===== src/rtl/icache_pkg.sv =====
// ----------------------------------------------------------------------------
// icache_pkg : shared geometry, FSM encoding and tag-width helper for icache
// Revision   : 1.0
// ----------------------------------------------------------------------------
`default_nettype none

package icache_pkg;

  localparam int INDEX_BITS_DEFAULT = 4;

  typedef enum logic [1:0] {
    S_IDLE  = 2'd0,
    S_REQ   = 2'd1,
    S_WAIT  = 2'd2,
    S_DRAIN = 2'd3
  } state_t;

  // Word-addressed lines: address bits [1:0] never reach the tag.
  function automatic int tag_bits(input int index_bits);
    return 32 - 2 - index_bits;
  endfunction

endpackage

`default_nettype wire


===== src/rtl/icache_array.sv =====
// ----------------------------------------------------------------------------
// icache_array : direct-mapped valid/tag/data store, one async read, one write
// Revision     : 1.0
// ----------------------------------------------------------------------------
`default_nettype none

module icache_array
  import icache_pkg::*;
#(
  parameter int INDEX_BITS = INDEX_BITS_DEFAULT,
  localparam int TAG_BITS  = tag_bits(INDEX_BITS),
  localparam int LINES     = 1 << INDEX_BITS
) (
  input  logic                  clk,
  input  logic                  rst,
  input  logic [INDEX_BITS-1:0] rd_index,
  output logic                  rd_valid,
  output logic [TAG_BITS-1:0]   rd_tag,
  output logic [31:0]           rd_data,
  input  logic                  we,
  input  logic [INDEX_BITS-1:0] wr_index,
  input  logic [TAG_BITS-1:0]   wr_tag,
  input  logic [31:0]           wr_data
);

  logic [LINES-1:0]    valid;
  logic [TAG_BITS-1:0] tags  [LINES];
  logic [31:0]         words [LINES];

  always_ff @(posedge clk or posedge rst) begin
    if (rst) begin
      valid <= '0;
    end else if (we) begin
      valid[wr_index] <= 1'b1;
    end
  end

  // Tag and data contents are meaningless until the valid bit is set.
  always_ff @(posedge clk) begin
    if (we) begin
      tags[wr_index]  <= wr_tag;
      words[wr_index] <= wr_data;
    end
  end

  assign rd_valid = valid[rd_index];
  assign rd_tag   = tags[rd_index];
  assign rd_data  = words[rd_index];

endmodule

`default_nettype wire


===== src/rtl/icache.sv =====
// ----------------------------------------------------------------------------
// icache : direct-mapped one-word-per-line instruction cache with flush/drain
// Revision : 1.0
// ----------------------------------------------------------------------------
`default_nettype none

module icache
  import icache_pkg::*;
#(
  parameter int INDEX_BITS = INDEX_BITS_DEFAULT,
  localparam int TAG_BITS  = tag_bits(INDEX_BITS)
) (
  input  logic        clk_in,
  input  logic        rst_in,
  input  logic        rdy_in,
  input  logic        fetch_valid,
  input  logic [31:0] fetch_pc,
  output logic        fetch_ready,
  input  logic        flush,
  output logic        inst_valid,
  output logic [31:0] inst_out,
  output logic [31:0] inst_pc,
  output logic        icache_in,
  output logic [31:0] icache_address_in,
  input  logic        icache_received,
  input  logic        icache_task_out,
  input  logic [31:0] value_load
);

  state_t      state, state_n;
  logic [31:0] req_pc, req_pc_n;
  logic        icache_in_n, inst_valid_n;
  logic [31:0] address_n, inst_out_n, inst_pc_n;

  logic                  rd_valid, fill, hit;
  logic [TAG_BITS-1:0]   rd_tag;
  logic [31:0]           rd_data;
  logic [31:0]           word_pc;
  logic                  unused_ok;

  assign word_pc   = {fetch_pc[31:2], 2'b00};
  assign unused_ok = ^fetch_pc[1:0];

  icache_array #(.INDEX_BITS(INDEX_BITS)) u_array (
    .clk      (clk_in),
    .rst      (rst_in),
    .rd_index (fetch_pc[INDEX_BITS+1:2]),
    .rd_valid (rd_valid),
    .rd_tag   (rd_tag),
    .rd_data  (rd_data),
    .we       (fill && rdy_in),
    .wr_index (req_pc[INDEX_BITS+1:2]),
    .wr_tag   (req_pc[31:INDEX_BITS+2]),
    .wr_data  (value_load)
  );

  assign hit         = rd_valid && (rd_tag == fetch_pc[31:INDEX_BITS+2]);
  assign fetch_ready = (state == S_IDLE);

  always_comb begin
    state_n      = state;
    req_pc_n     = req_pc;
    icache_in_n  = icache_in;
    address_n    = icache_address_in;
    inst_valid_n = 1'b0;
    inst_out_n   = inst_out;
    inst_pc_n    = inst_pc;
    fill         = 1'b0;
    unique case (state)
      S_IDLE: begin
        if (fetch_valid && !flush) begin
          if (hit) begin
            inst_valid_n = 1'b1;
            inst_out_n   = rd_data;
            inst_pc_n    = word_pc;
          end else begin
            state_n     = S_REQ;
            icache_in_n = 1'b1;
            address_n   = word_pc;
            req_pc_n    = word_pc;
          end
        end
      end
      S_REQ: begin
        // Once the controller has accepted, its response must be drained.
        if (flush) begin
          icache_in_n = 1'b0;
          state_n     = icache_received ? S_DRAIN : S_IDLE;
        end else if (icache_received) begin
          icache_in_n = 1'b0;
          state_n     = S_WAIT;
        end
      end
      S_WAIT: begin
        if (icache_task_out) begin
          fill    = 1'b1;
          state_n = S_IDLE;
          if (!flush) begin
            inst_valid_n = 1'b1;
            inst_out_n   = value_load;
            inst_pc_n    = req_pc;
          end
        end else if (flush) begin
          state_n = S_DRAIN;
        end
      end
      S_DRAIN: begin
        if (icache_task_out) begin
          fill    = 1'b1;
          state_n = S_IDLE;
        end
      end
      default: state_n = S_IDLE;
    endcase
  end

  always_ff @(posedge clk_in or posedge rst_in) begin
    if (rst_in) begin
      state             <= S_IDLE;
      req_pc            <= '0;
      icache_in         <= 1'b0;
      icache_address_in <= '0;
      inst_valid        <= 1'b0;
      inst_out          <= '0;
      inst_pc           <= '0;
    end else if (rdy_in) begin
      state             <= state_n;
      req_pc            <= req_pc_n;
      icache_in         <= icache_in_n;
      icache_address_in <= address_n;
      inst_valid        <= inst_valid_n;
      inst_out          <= inst_out_n;
      inst_pc           <= inst_pc_n;
    end
  end

endmodule

`default_nettype wire


===== config.mk =====
export PLATFORM = asap7
export DESIGN_NAME = icache
export DESIGN_NICKNAME = d
export VERILOG_FILES = /design/src/rtl/icache_pkg.sv /design/src/rtl/icache_array.sv /design/src/rtl/icache.sv
export SDC_FILE = /design/constraint.sdc
export NUM_CORES = 1
export LEC_CHECK = 0
export BUFFER_PORTS_ARGS = -buffer_cell BUFx2_ASAP7_75t_R
export CORE_UTILIZATION = 30
export CORNER = BC
export DETAILED_ROUTE_END_ITERATION = 6
export PLACE_DENSITY = 0.47
export SYNTH_ARGS = -nofsm -noshare
export SYNTH_HDL_FRONTEND = slang
export SYNTH_SLANG_ARGS = --single-unit

===== constraint.sdc =====
# times in ps, capacitances in fF
create_clock -name clk_in -period 310 [get_ports clk_in]
set_clock_uncertainty 5 [all_clocks]
set_input_delay 31 -clock clk_in [delete_from_list [all_inputs] [get_ports clk_in]]
set_output_delay 31 -clock clk_in [all_outputs]
set_load 0.5 [all_outputs]

; ---- Yosys cells after proc, flatten, opt, wreduce, memory -nomap -nowiden
; Memories as Yosys holds them, arrays and structs flattened.
; Index checks and enable logic that the tools add are counted.
[word_totals]
regBits = 114
out_inout_bits = 99
word_cells = 76
in_bits = 71
ram_bits = 928
n_memories = 2
latch_bits = 0
romBits = 0
[memory_table]
columns = memory, depth, width, rd, rd_clocked_by_memory_dff, wr, line_no
row1 = u_array.words, 16, 32, 1, 0, 1, icache_array.sv:28  ; logic [31:0] words [LINES];
row2 = u_array.tags, 16, 26, 1, 0, 1, icache_array.sv:27  ; logic [TAG_BITS-1:0] tags [LINES];
[op_classes]
add_sub_neg = 0
mul = 0
reduce_logical = 13
n_bitwise = 2
eq_ne = 12
muxes = 37
div_mod_pow = 0
n_shift = 0
order_cmp = 3
[ops]
columns = op, count
row1 = two-way mux 32 bit, 8
row2 = one-hot mux 32 bit (2 select lines), 2
row3 = equality test 26 bit, 1
row4 = two-way mux 2 bit, 8
row5 = bitwise OR 16 bit, 1
row6 = two-way mux 1 bit, 14
row7 = AND reduction 6 bit, 2
row8 = "less-than comparator 4 x 5 -> 1 bit, second input constant", 2
row9 = "!= test 2 bit, second input constant", 4
row10 = one-hot mux 2 bit (4 select lines), 1
row11 = "!= test 3 bit, second input constant", 2
row12 = AND reduction 5 bit, 1
row13 = binary-select mux 1 bit (select 4 bit), 1
row14 = demux 1 bit (select 4 bit), 1
row15 = "equality test 2 bit, second input constant", 2
row16 = ">= comparator 4 x 1 -> 1 bit, second input constant", 1
row17 = logical AND 1 bit, 4
row18 = "!= test 2 x 1 -> 1 bit, second input constant", 2
row19 = one-hot mux 1 bit (2 select lines), 2
row20 = AND reduction 4 bit, 1
row21 = nonzero test 2 bit, 2
row22 = "equality test 2 x 1 -> 1 bit, second input constant", 1
row23 = logical NOT 2 bit, 1
row24 = OR reduction 2 bit, 1
row25 = 2 further kinds, 2

; ---- Longest topological paths before layout
; Gate-level depths: netlist of run 1.
[depth]
depth_word = 6
depth_mapped = 14
mapped_depth_nobuf = 10

; ---- Cells and area by module
; From an unflattened synthesis of run 1, not the netlist that was laid out.
[hier_totals]
cells_unflattened = 5544
area_unflattened_um2 = 706.926
[modules_own_cells]
columns = mod, seq_area_each_um2, cells_per_inst, area_per_inst_um2, n_inst
row1 = icache_array, 276.670, 4901, 621.516, 1
row2 = icache, 36.392, 643, 85.410, 1

; ---- Worst setup path after synthesis of run 1
; Ideal clock, no wire load.
[synth_timing]
kind = input port to flip-flop
from = input fetch_pc[3]
to = register icache_address_in[31]
required_ps = 290.3
arrival_time_ps = 309.8
setup_ps = 14.7
slack_ps = -19.5
path_stages = 13
n_path_buf = 4
cell_sequence = BUFx3 -> BUFx3 -> BUFx2 -> OA211x2 -> OA211x2 -> NOR2x1 -> AND5x1 -> AND5x1 -> AND4x1 -> AND4x2 -> BUFx3 -> OR3x1 -> OA21x2
[synth_between]
elab_chain_len = 5
elab_cells_between_ends = 7
cone_classes = eq/ne (1) / mux (2) / bitwise (1) / reduce/logical (2) / memory (1)
[synth_rtl]
columns = element, line_no
row1 = from (decl), icache.sv:17  ; input logic [31:0] fetch_pc,
row2 = memory read (16 x 26 bit) or binary-select mux 1 bit (select 4 bit) (tied branches), -
row3 = equality test 26 bit or two-way mux 1 bit (tied branches), "icache.sv:57, icache_array.sv:46"
row4 = logical AND 1 bit *, icache.sv:57  ; assign hit = rd_valid && (rd_tag == fetch_pc[31:INDEX_BITS+2]);
row5 = inverter 1 bit (no source line) *, -
row6 = AND reduction 4 bit (no source line) *, -
row7 = to (signal assigned), icache.sv:130  ; icache_address_in <= address_n;
row8 = to (decl), icache.sv:24  ; output logic [31:0] icache_address_in,
; Mark *: on every way between the ends. The rest lies on a longest branch, timed or not. The select of a mux whose other input is x is not followed.
; A chain may end at the register's enable or synchronous reset.

; ---- Worst setup path after layout of run 1
[layout_timing]
from = memory u_array.tags[3][18] (netlist name)
to = register inst_out[4]
[layout_between]
elab_chain_len = 5
[layout_rtl]
columns = element, line_no
row1 = from (decl), icache_array.sv:27
row2 = memory read (16 x 26 bit), -
row3 = equality test 26 bit, icache.sv:57
row4 = logical AND 1 bit, icache.sv:57
row5 = != test 2 x 1 -> 1 bit (no source line), -
row6 = AND reduction 6 bit (no source line), -
row7 = to (signal assigned), icache.sv:132  ; inst_out <= inst_out_n;
row8 = to (decl), icache.sv:21  ; output logic [31:0] inst_out,
; Every way passes these cells.

==> results.yml, run 1 <==
timing:
  fin_ws_ps: -33.4
  setup_viol: 95
  hold_violations: 0
  worst_pin_slew_ps: 199
  fin_setup_tns_ps: -2511
  min_period_ps: 343
  grt_setup_unrepaired: "true"
  fmax_mhz: 2910
  period_share_pct: 111
  report.final.slew_viol_count: 0
  maxSlewHeadroom_pct: 37.8
place:
  place_congestion: 0.587
  hpwl_um: 15500
  numPortBuffers: 163
  place_area_um2: 782
setup_path:
  cp_slowest_cell: "DFFHQNx1"
  required_ps: 366
  critPathArrivalTime_ps: 399
  cp-end-kind: "flip-flop"
  cp-start-kind: "flip-flop"
  rr_worst_depth: 13
  worst-setup-path-type: "reg -> reg"
  path_common_cell: "AND5x1"
  slowest_delay_ps: 43
  cp_max_fo: 6
  crit_path_cell_trace: "NAND2x1 -> OA211x2 -> OA211x2 -> NOR2x1 -> AND5x1 -> AND5x1 -> AND5x1 -> AO31x2 -> BUFx6f -> BUFx12f -> BUFx6f -> AND3x1 -> AO21x1"
routing:
  drt_pre_antenna_iters: 4
  drt-total-wl_um: 24100
  first_iter_violations: 1196
  via_count: 57900
  drcViolationCount: 0
  antenna_left: 0
  via_per_inst: 8.20
  wl_per_cell_um: 3.42
synthesis:
  syn_inst: 5980
  avgSynthCellArea_um2: 0.124
  ys_types: 42
  synthesis.area_um2: 740
  ys_seq_area_share_pct: 42.3
  synth-seq-cells: 1040
  yosys_warnings: 1
die:
  rows: 183
  core_area_um2: 2450
  start_util_pct: 30.2
  die_h_um: 51.7
  die_x_um: 51.7
  io_pins: 170
  die_area_um2: 2670
cells_and_area:
  drive_above_1_share_pct: 33.3
  finish.instance_area_um2: 839
  nNetsFinal: 6623
  area_delta_synth_final_pct: 13.4
  postLayoutCoreUtil_pct: 34.2
  diodes: 0
clocking:
  h-tree-depth: 2
  clock_path_buffers: 3
  clock-sinks: 1040
  path_clk_slew_ps: 16
  root_buffer: "BUFx16f"
  cts_tree: "done"
  cts_inserted_buffers: 57
  clk_latency_ps: 84
worst_hold_path:
  hold_path_class: "in -> reg"
  hold_depth: 6
power:
  power_density_nw_per_um2: 29100
  ir_worst_vdd_v: 0.00896
  seqPwrFrac_pct: 42.9
  switching_share_pct: 30.5
  internal-power_mw: 17.0
  p_switching_mw: 7.45
  combPwrFrac_pct: 36.8
  clkPwrFrac_pct: 20.2
  p_leak_nw: 567
grt:
  grt_max_degree: 111
  grt-ovfl-total: 0
  grt_pass1_wl_um: 33300
  first_global_vias: 48500
  grtUsageTotal_pct: 10.4
run_status:
  violations: "negative setup slack"
  outcome: "finished with violations"
job:
  timing.max_cap.violations: 0
## cell usage in the layout (no fill, tap or decap), drive strengths merged
cell type  instances
OR3              243
XNOR2             10
AO221              1
AND4              17
TIEHI            112
DFFHQN           928
CKINVDC            3
NAND2            722
OA222              1
NOR2             316
AND5              15
INV              604
XOR2               2
OA22               2
OA31               2
AND2              54
AOI21             42
OA21             513
TIELO              4
AND3             424
OR5                3
AO22               1
AOI221             2
OA211            449
AO21             847
OA33               9
NAND3              1
AOI211            12
AO32               5
DFFASRHQN        112
AOI22              4
OR2                6
AO31               1
BUF             1080
OAI21             20
OR4               26
NOR3               8
## per-stage QoR
stage | hold WS [ps] | instances | setup slack [ps] | power [mW]
detailed placement | 32.8 | 6668 | -78.3 | 19.4
global route | 9.09 | 7059 | -34.5 | 25.1
global placement | 32.7 | 6668 | -79.7 | 19.4
finish | 18.3 | 7059 | -33.4 | 24.4
floorplan | 29.6 | 6094 | -4.21 | 17.5
CTS | 0.336 | 7051 | -24.7 | 24.4
## worst paths after layout
kind / startpoint / endpoint / slack [ps]
min reg2reg: u_array.valid[3]$_DFFE_PP0P_ / u_array.valid[3]$_DFFE_PP0P_ / 33
min in group asynchronous: rst_in / inst_pc[5]$_DFFE_PP0P_ / 20
min: value_load[19] / inst_out[19]$_DFFE_PP0P_ / 18
max in group asynchronous: rst_in / icache_address_in[7]$_DFFE_PP0P_ / 199
max: u_array.tags[3][18]$_DFFE_PP_ / inst_out[4]$_DFFE_PP0P_ / -33
max reg2reg: u_array.tags[3][18]$_DFFE_PP_ / inst_out[4]$_DFFE_PP0P_ / -33
## registers in the layout, indices dropped and copies added, names as in the netlist
signal	cells
u_array.valid	16
inst_pc	30
icache_address_in	30
u_array.words	512
inst_valid	1
u_array.tags	416
icache_in	1
inst_out	32
state	2
## worst max-delay path, delay by kind of cell (launching register included)
kind | cells | cell delay, ps
and+or+nand+nor | 6 | 125
DFF | 1 | 43
buffers and inverters | 3 | 46
AOI/OAI and AO/OA | 4 | 94
## Yosys cell counts (all sizes together)
master,instances,area share (%)
AO32,5,0.079
OA21,513,7.1
XNOR2,10,0.22
BUF,588,5.9
OA222,1,0.024
XOR2,2,0.043
OA33,9,0.18
AOI211,12,0.28
NOR3,8,0.17
TIELO,1,0.0059
AND3,424,5.0
AO31,1,0.032
OAI21,20,0.32
AND4,17,0.24
AO21,847,10
AND2,54,0.64
OR3,243,2.9
NAND2,722,8.5
TIEHI,1,0.0059
OA22,2,0.039
NOR2,316,3.7
DFFHQN,928,37
OR5,3,0.047
OA31,2,0.059
AOI221,2,0.055
OR2,6,0.071
NAND3,1,0.022
INV,592,3.5
AO22,1,0.018
AND5,15,0.24
OA211,449,7.1
OR4,26,0.36
DFFASRHQN,112,5.7
AOI21,42,0.66
AOI22,4,0.079
AO221,1,0.020
## cells by family after synthesis
group	Yosys count	synth area share [%]
compound gates	1911	26.0
xor+xnor	12	0.260
buf+inv	1180	9.43
flops	1040	42.3
other cells	2	0.0118
simple gates	1835	21.9
## power by group through the flow
stage	combinational (mW)	sequential, mW	clock, mW
floorplan	6.90	10.6	0
global placement	8.73	10.7	0
detailed placement	8.74	10.7	0
CTS	8.97	10.5	4.98
global route	9.39	10.6	5.11
finish	9.00	10.5	4.94
## metal layers
layer | wire length [um] | up-vias | GRT usage (%)
M1 | - | 21100 | -
M2 | 10200 | 33500 | 25.8
M3 | 11700 | 3070 | 21.5
M4 | 1710 | 229 | 1.78
M5 | 416 | 0 | 1.38
M6 | 0 | 0 | 0
M7 | 0 | - | 0
## final cells by class
cell class,count,area [um^2]
fillers,11500,1610
inverters,592,26.0
repair buffers,987,89.8
flip-flops and latches,1040,313
well taps,458,13.4
tie cells,116,5.07
multi-input cells,3758,359
clock buffers,93,30.6
clock inverters,15,2.13
## timing repair
| action | 4_1_cts | 5_1_grt |
|---|---|---|
| endpoints found under the setup margin | 95 | 108 |
| hold buffers | 257 | 0 |
| pin swaps | 19 | 41 |
| endpoints found under the hold margin | 713 | 0 |
| resized for setup | 46 | 25 |
| gates cloned | 11 | 5 |
| setup buffers | 8 | 6 |
Note: power is estimated with default switching activity, not from simulation.
==> run 2, diff against run 1 <==
CORE_MARGIN = 1.5   (was default)
==> results.yml, run 2 (same netlist as run 1, synthesis figures left out) <==
clocking:
  clk_latency_ps: 85
  clock-sinks: 1040
  path_clk_slew_ps: 18
  clock_path_buffers: 3
  h-tree-depth: 2
  root_buffer: "BUFx16f"
  cts_inserted_buffers: 56
  cts_tree: "done"
die:
  rows: 183
  die_area_um2: 2770
  die_x_um: 52.7
  io_pins: 170
  core_area_um2: 2450
  start_util_pct: 30.2
  die_h_um: 52.7
timing:
  fin_ws_ps: -30.3
  min_period_ps: 340
  setup_viol: 95
  report.final.slew_viol_count: 0
  fmax_mhz: 2940
  grt_setup_unrepaired: "true"
  worst_pin_slew_ps: 221
  hold_violations: 0
  timing.hold.ws_ps: 15.7
  maxSlewHeadroom_pct: 30.9
  period_share_pct: 110
cells_and_area:
  drive_above_1_share_pct: 32.3
  top_register: "u_array.words"
  final.fill_count: 11600
  largest_reg_flops: 512
  reg.largest.list: "u_array.words x512, u_array.tags x416, inst_out x32"
  area_delta_synth_final_pct: 12.2
  layout_commonest_cell: "DFFHQNx1"
  nNetsFinal: 6537
  diodes: 0
  final_cell_mix: "DFFHQNx1, AO21x1, NAND2x1, INVx1, OA21x2"
routing:
  drcViolationCount: 0
  antenna_left: 0
  via_count: 57400
  drt_pre_antenna_iters: 4
  drt-total-wl_um: 23900
  via_per_inst: 8.24
  first_iter_violations: 1217
  wl_per_cell_um: 3.43
setup_path:
  required_ps: 368
  cp_slowest_cell: "DFFHQNx1"
  worst-setup-path-type: "reg -> reg"
  cp-end-kind: "flip-flop"
  crit_path_cell_trace: "NAND2x1 -> OA211x2 -> OA33x2 -> AND3x1 -> AOI211x1 -> AND5x1 -> AND5x1 -> AO31x2 -> BUFx12f -> AND3x1 -> AO21x2"
  slowest_delay_ps: 43
  cp_max_fo: 25
  cp_top_family: "simple AND/OR/NAND/NOR gates"
  cp-start-kind: "flip-flop"
  crit_buf_inv: 1
  critPathArrivalTime_ps: 398
power:
  p_switching_mw: 7.46
  internal-power_mw: 16.8
  p_leak_nw: 557
  ir_worst_vdd_v: 0.00933
  combPwrFrac_pct: 36.4
  switching_share_pct: 30.7
  power_density_nw_per_um2: 29200
  clkPwrFrac_pct: 20.4
  seqPwrFrac_pct: 43.2
worst_hold_path:
  hold_path_class: "in -> reg"
run_status:
  violations: "negative setup slack"
  outcome: "finished with violations"
job:
  timing.max_cap.violations: 0
grt:
  grt_max_degree: 88
  grt-ovfl-total: 0
  first_global_vias: 48700
  grtUsageTotal_pct: 9.90
  grt_pass1_wl_um: 33200
place:
  place_ws_ps: -86.2
  numPortBuffers: 163
  place_congestion: 0.599
  hpwl_um: 15500
[run 2: changes by cell type in the layout (fill, tap and decap cells not counted), sizes merged]
cell | before | now
INV | 604 | 603
BUF | 1080 | 989
NAND2 | 722 | 723
CKINVDC | 3 | 6
[run 2: cell type report]
class | count | area, um^2 | share of cell area, %
Inverter | 592 | 26.0 | 3.13
Multi-Input combinational cell | 3759 | 359 | 43.2
Sequential cell | 1040 | 313 | 37.7
Tie cell | 116 | 5.07 | 0.611
Clock inverter | 17 | 3.44 | 0.414
Clock buffer | 88 | 30.0 | 3.61
Timing Repair Buffer | 901 | 80.7 | 9.71
Tap cell | 458 | 13.4 | 1.61
[run 2: worst min-delay path: stages]
cell,delay (ps)
BUFx2,10
BUFx2,16
BUFx2,15
BUFx3,14
OR3x1,20
OA21x2,12
[run 2: power groups by stage]
| stage | sequential [mW] | clock, mW | combinational [mW] |
|---|---|---|---|
| 2_1_floorplan | 10.6 | 0 | 6.90 |
| 3_3_place_gp | 10.7 | 0 | 8.59 |
| 3_5_place_dp | 10.7 | 0 | 8.61 |
| 4_1_cts | 10.5 | 5.00 | 8.82 |
| 5_1_grt | 10.6 | 5.15 | 9.23 |
| 6_report | 10.5 | 4.96 | 8.83 |
[run 2: worst paths after layout]
path                                              startpoint                                end  slack, ps  cells after the start
setup / recovery                u_array.tags[7][9]$_DFFE_PP_           inst_out[19]$_DFFE_PP0P_        -30                     11
hold / removal                                  fetch_pc[30]  icache_address_in[30]$_DFFE_PP0P_         16                      6
max in group asynchronous                             rst_in            inst_out[1]$_DFFE_PP0P_        236                      7
hold reg to reg            icache_address_in[28]$_DFFE_PP0P_     u_array.tags[13][22]$_DFFE_PP_         32                      1
setup reg to reg                u_array.tags[7][9]$_DFFE_PP_           inst_out[19]$_DFFE_PP0P_        -30                     11
min in group asynchronous                             rst_in   icache_address_in[4]$_DFFE_PP0P_         23                      7
[run 2: metrics by stage]
step / TNS, ps / power, mW / std cells / area (um^2) / util [%]
2_1_floorplan: -337 / 17.5 / 6094 / 748 / -
3_3_place_gp: -7147 / 19.3 / 6598 / 776 / 31.6
3_5_place_dp: -7296 / 19.3 / 6598 / 776 / 31.6
4_1_cts: -1448 / 24.3 / 6965 / 830 / 33.8
5_1_grt: -2580 / 25.0 / 6971 / 831 / 33.9
6_report: -2127 / 24.3 / 6971 / 831 / 33.9
[run 2: repair_timing]
action,4_1_cts,5_1_grt
hold endpoints to repair,693,0
pin swaps,21,10
gates resized for setup,26,18
hold buffers,252,0
setup buffers,5,5
cloned,5,3
endpoints found under the setup margin,93,95
[run 2: layer usage]
layer | track usage, % | wire, um | vias up
M7 | 0 | 0 | -
M6 | 0 | 0 | 0
M5 | 1.24 | 385 | 0
M4 | 1.82 | 1760 | 230
M3 | 20.4 | 11600 | 2888
M2 | 24.4 | 10200 | 33400
M1 | - | - | 20900
==> run 3, diff against run 2 <==
clock period = 300 ps   (was 310 ps; I/O delays follow)
==> results.yml, run 3 (same netlist as run 1, synthesis figures left out) <==
grt:
  grt_max_degree: 94
  grtUsageTotal_pct: 10.1
  grt-ovfl-total: 0
  grt_pass1_wl_um: 33600
  first_global_vias: 48500
die:
  start_util_pct: 30.2
  rows: 183
  die_x_um: 52.7
  die_h_um: 52.7
  core_area_um2: 2450
  die_area_um2: 2770
  io_pins: 170
timing:
  hold_violations: 0
  grt_setup_unrepaired: "true"
  fmax_mhz: 2950
  fin_ws_ps: -39.3
  min_period_ps: 339
  period_share_pct: 113
  worst_pin_slew_ps: 256
  report.final.slew_viol_count: 0
  setup_viol: 95
  maxSlewHeadroom_pct: 20.2
cells_and_area:
  final_cell_mix: "DFFHQNx1, AO21x1, NAND2x1, INVx1, OA21x2"
  diodes: 0
  nNetsFinal: 6613
  layout_commonest_cell: "DFFHQNx1"
  top_register: "u_array.words"
  area_delta_synth_final_pct: 13.4
  largest_reg_flops: 512
  postLayoutCoreUtil_pct: 34.2
  reg.largest.list: "u_array.words x512, u_array.tags x416, inst_out x32"
  drive_above_1_share_pct: 33.2
  finish.instance_area_um2: 839
clocking:
  path_clk_slew_ps: 23
  cts_inserted_buffers: 56
  clk_latency_ps: 85
  clock_path_buffers: 3
  h-tree-depth: 2
  cts_tree: "done"
  root_buffer: "BUFx16f"
  clock-sinks: 1040
routing:
  via_count: 57600
  first_iter_violations: 1240
  via_per_inst: 8.18
  drt-total-wl_um: 24300
  antenna_left: 0
  wl_per_cell_um: 3.45
  drt_pre_antenna_iters: 4
  drcViolationCount: 0
place:
  place_area_um2: 782
  numPortBuffers: 163
  place_congestion: 0.579
  hpwl_um: 15200
setup_path:
  cp-end-kind: "flip-flop"
  worst-setup-path-type: "reg -> reg"
  r2r_start: "u_array.tags[3][9]$_DFFE_PP_"
  cp_slowest_cell: "DFFHQNx1"
  critPathArrivalTime_ps: 398
  slowest_delay_ps: 44
  cp-startpoint: "u_array.tags[3][9]$_DFFE_PP_"
  path_common_cell: "AND5x1"
  crit_path_cell_trace: "NAND2x1 -> OA211x2 -> OA33x2 -> AO21x1 -> AND5x1 -> AND5x1 -> AND5x2 -> AO31x2 -> NAND2x2 -> BUFx6f -> BUFx12f -> AOI21x1"
  crit_buf_inv: 2
  cp_max_fo: 7
  cp-start-kind: "flip-flop"
  cp_top_family: "simple AND/OR/NAND/NOR gates"
  required_ps: 359
power:
  p_leak_nw: 568
  ir_worst_vdd_v: 0.00958
  power_density_nw_per_um2: 30200
run_status:
  outcome: "finished with violations"
  violations: "negative setup slack"
worst_hold_path:
  hold_path_class: "in -> reg"
  hp-start: "fetch_pc[24]"
job:
  timing.max_cap.violations: 0
## run 3: cell types whose count changed in the layout (fill, tap and decap cells not counted), sizes merged
| cell | before | now |
|---|---|---|
| BUF | 989 | 1065 |
| INV | 603 | 605 |
| NAND2 | 723 | 722 |
| AO31 | 1 | 2 |
| CKINVDC | 6 | 4 |
## run 3: final cells by class
class | instances | area [um^2]
tap | 458 | 13.4
multi-input combinational | 3759 | 359
timing repair buffer | 977 | 89.6
clock buffer | 88 | 30.1
sequential | 1040 | 313
inverter | 592 | 26.0
clock inverter | 17 | 2.68
tie | 116 | 5.07
fill | 11600 | 1610
## run 3: power by group
group	internal (mW)	total, mW	leakage, nW	switching (mW)
clock network	3.04	5.10	32.3	2.06
logic	5.00	9.40	387	4.39
registers	9.53	10.8	149	1.30
## run 3: worst paths after layout
path | cells past startpoint | end | slack (ps)
worst max-delay path | 12 | inst_pc[15]$_DFFE_PP0P_ | -39
worst min-delay path | 6 | icache_address_in[24]$_DFFE_PP0P_ | 14
worst max register to register | 12 | inst_pc[15]$_DFFE_PP0P_ | -39
worst min register to register | 1 | u_array.valid[6]$_DFFE_PP0P_ | 34
max in group asynchronous | 7 | inst_out[3]$_DFFE_PP0P_ | 217
min in group asynchronous | 7 | state[1]$_DFFE_PP0P_ | 16
## run 3: timing repair
item                                   in CTS  in global routing
endpoints found under the hold margin     696                  0
pin swaps                                  67                 17
hold buffers                              243                  0
gates resized for setup                    62                  7
cloned                                     16                  1
setup endpoints to repair                  94                 95
setup buffers                              16                  5
## run 3: worst register-to-register path, delay by kind of cell, from the launching register on
kind | cells | stage delay [ps]
simple gates | 5 | 122
buf+inv | 2 | 50
flops | 1 | 44
compound gates | 5 | 100
## run 3: layer usage
metal | track usage, % | routed length (um) | share of wire (%) | vias to the layer above
M4 | 2.28 | 2030 | 8.3 | 265
M3 | 20.1 | 11500 | 47 | 3050
M2 | 25.1 | 10300 | 42 | 33300
M1 | - | - | - | 21100
M7 | 0 | 0 | 0 | -
M6 | 0 | 6 | 0.025 | 0
M5 | 1.42 | 467 | 1.9 | 4
## run 3: through the flow
| step | instances | hold slack (ps) | total power, mW | setup slack, ps | TNS (ps) |
|---|---|---|---|---|---|
| after floorplan | 6094 | 28.6 | 18.1 | -13.2 | -1156 |
| after global placement | 6662 | 32.7 | 20.1 | -84.0 | -7277 |
| after detailed placement | 6662 | 32.9 | 20.2 | -85.0 | -7329 |
| after CTS | 7042 | 0.183 | 25.4 | -30.0 | -2301 |
| after global routing | 7047 | 3.59 | 26.0 | -34.8 | -2950 |
| final | 7047 | 14.2 | 25.3 | -39.3 | -3193 |
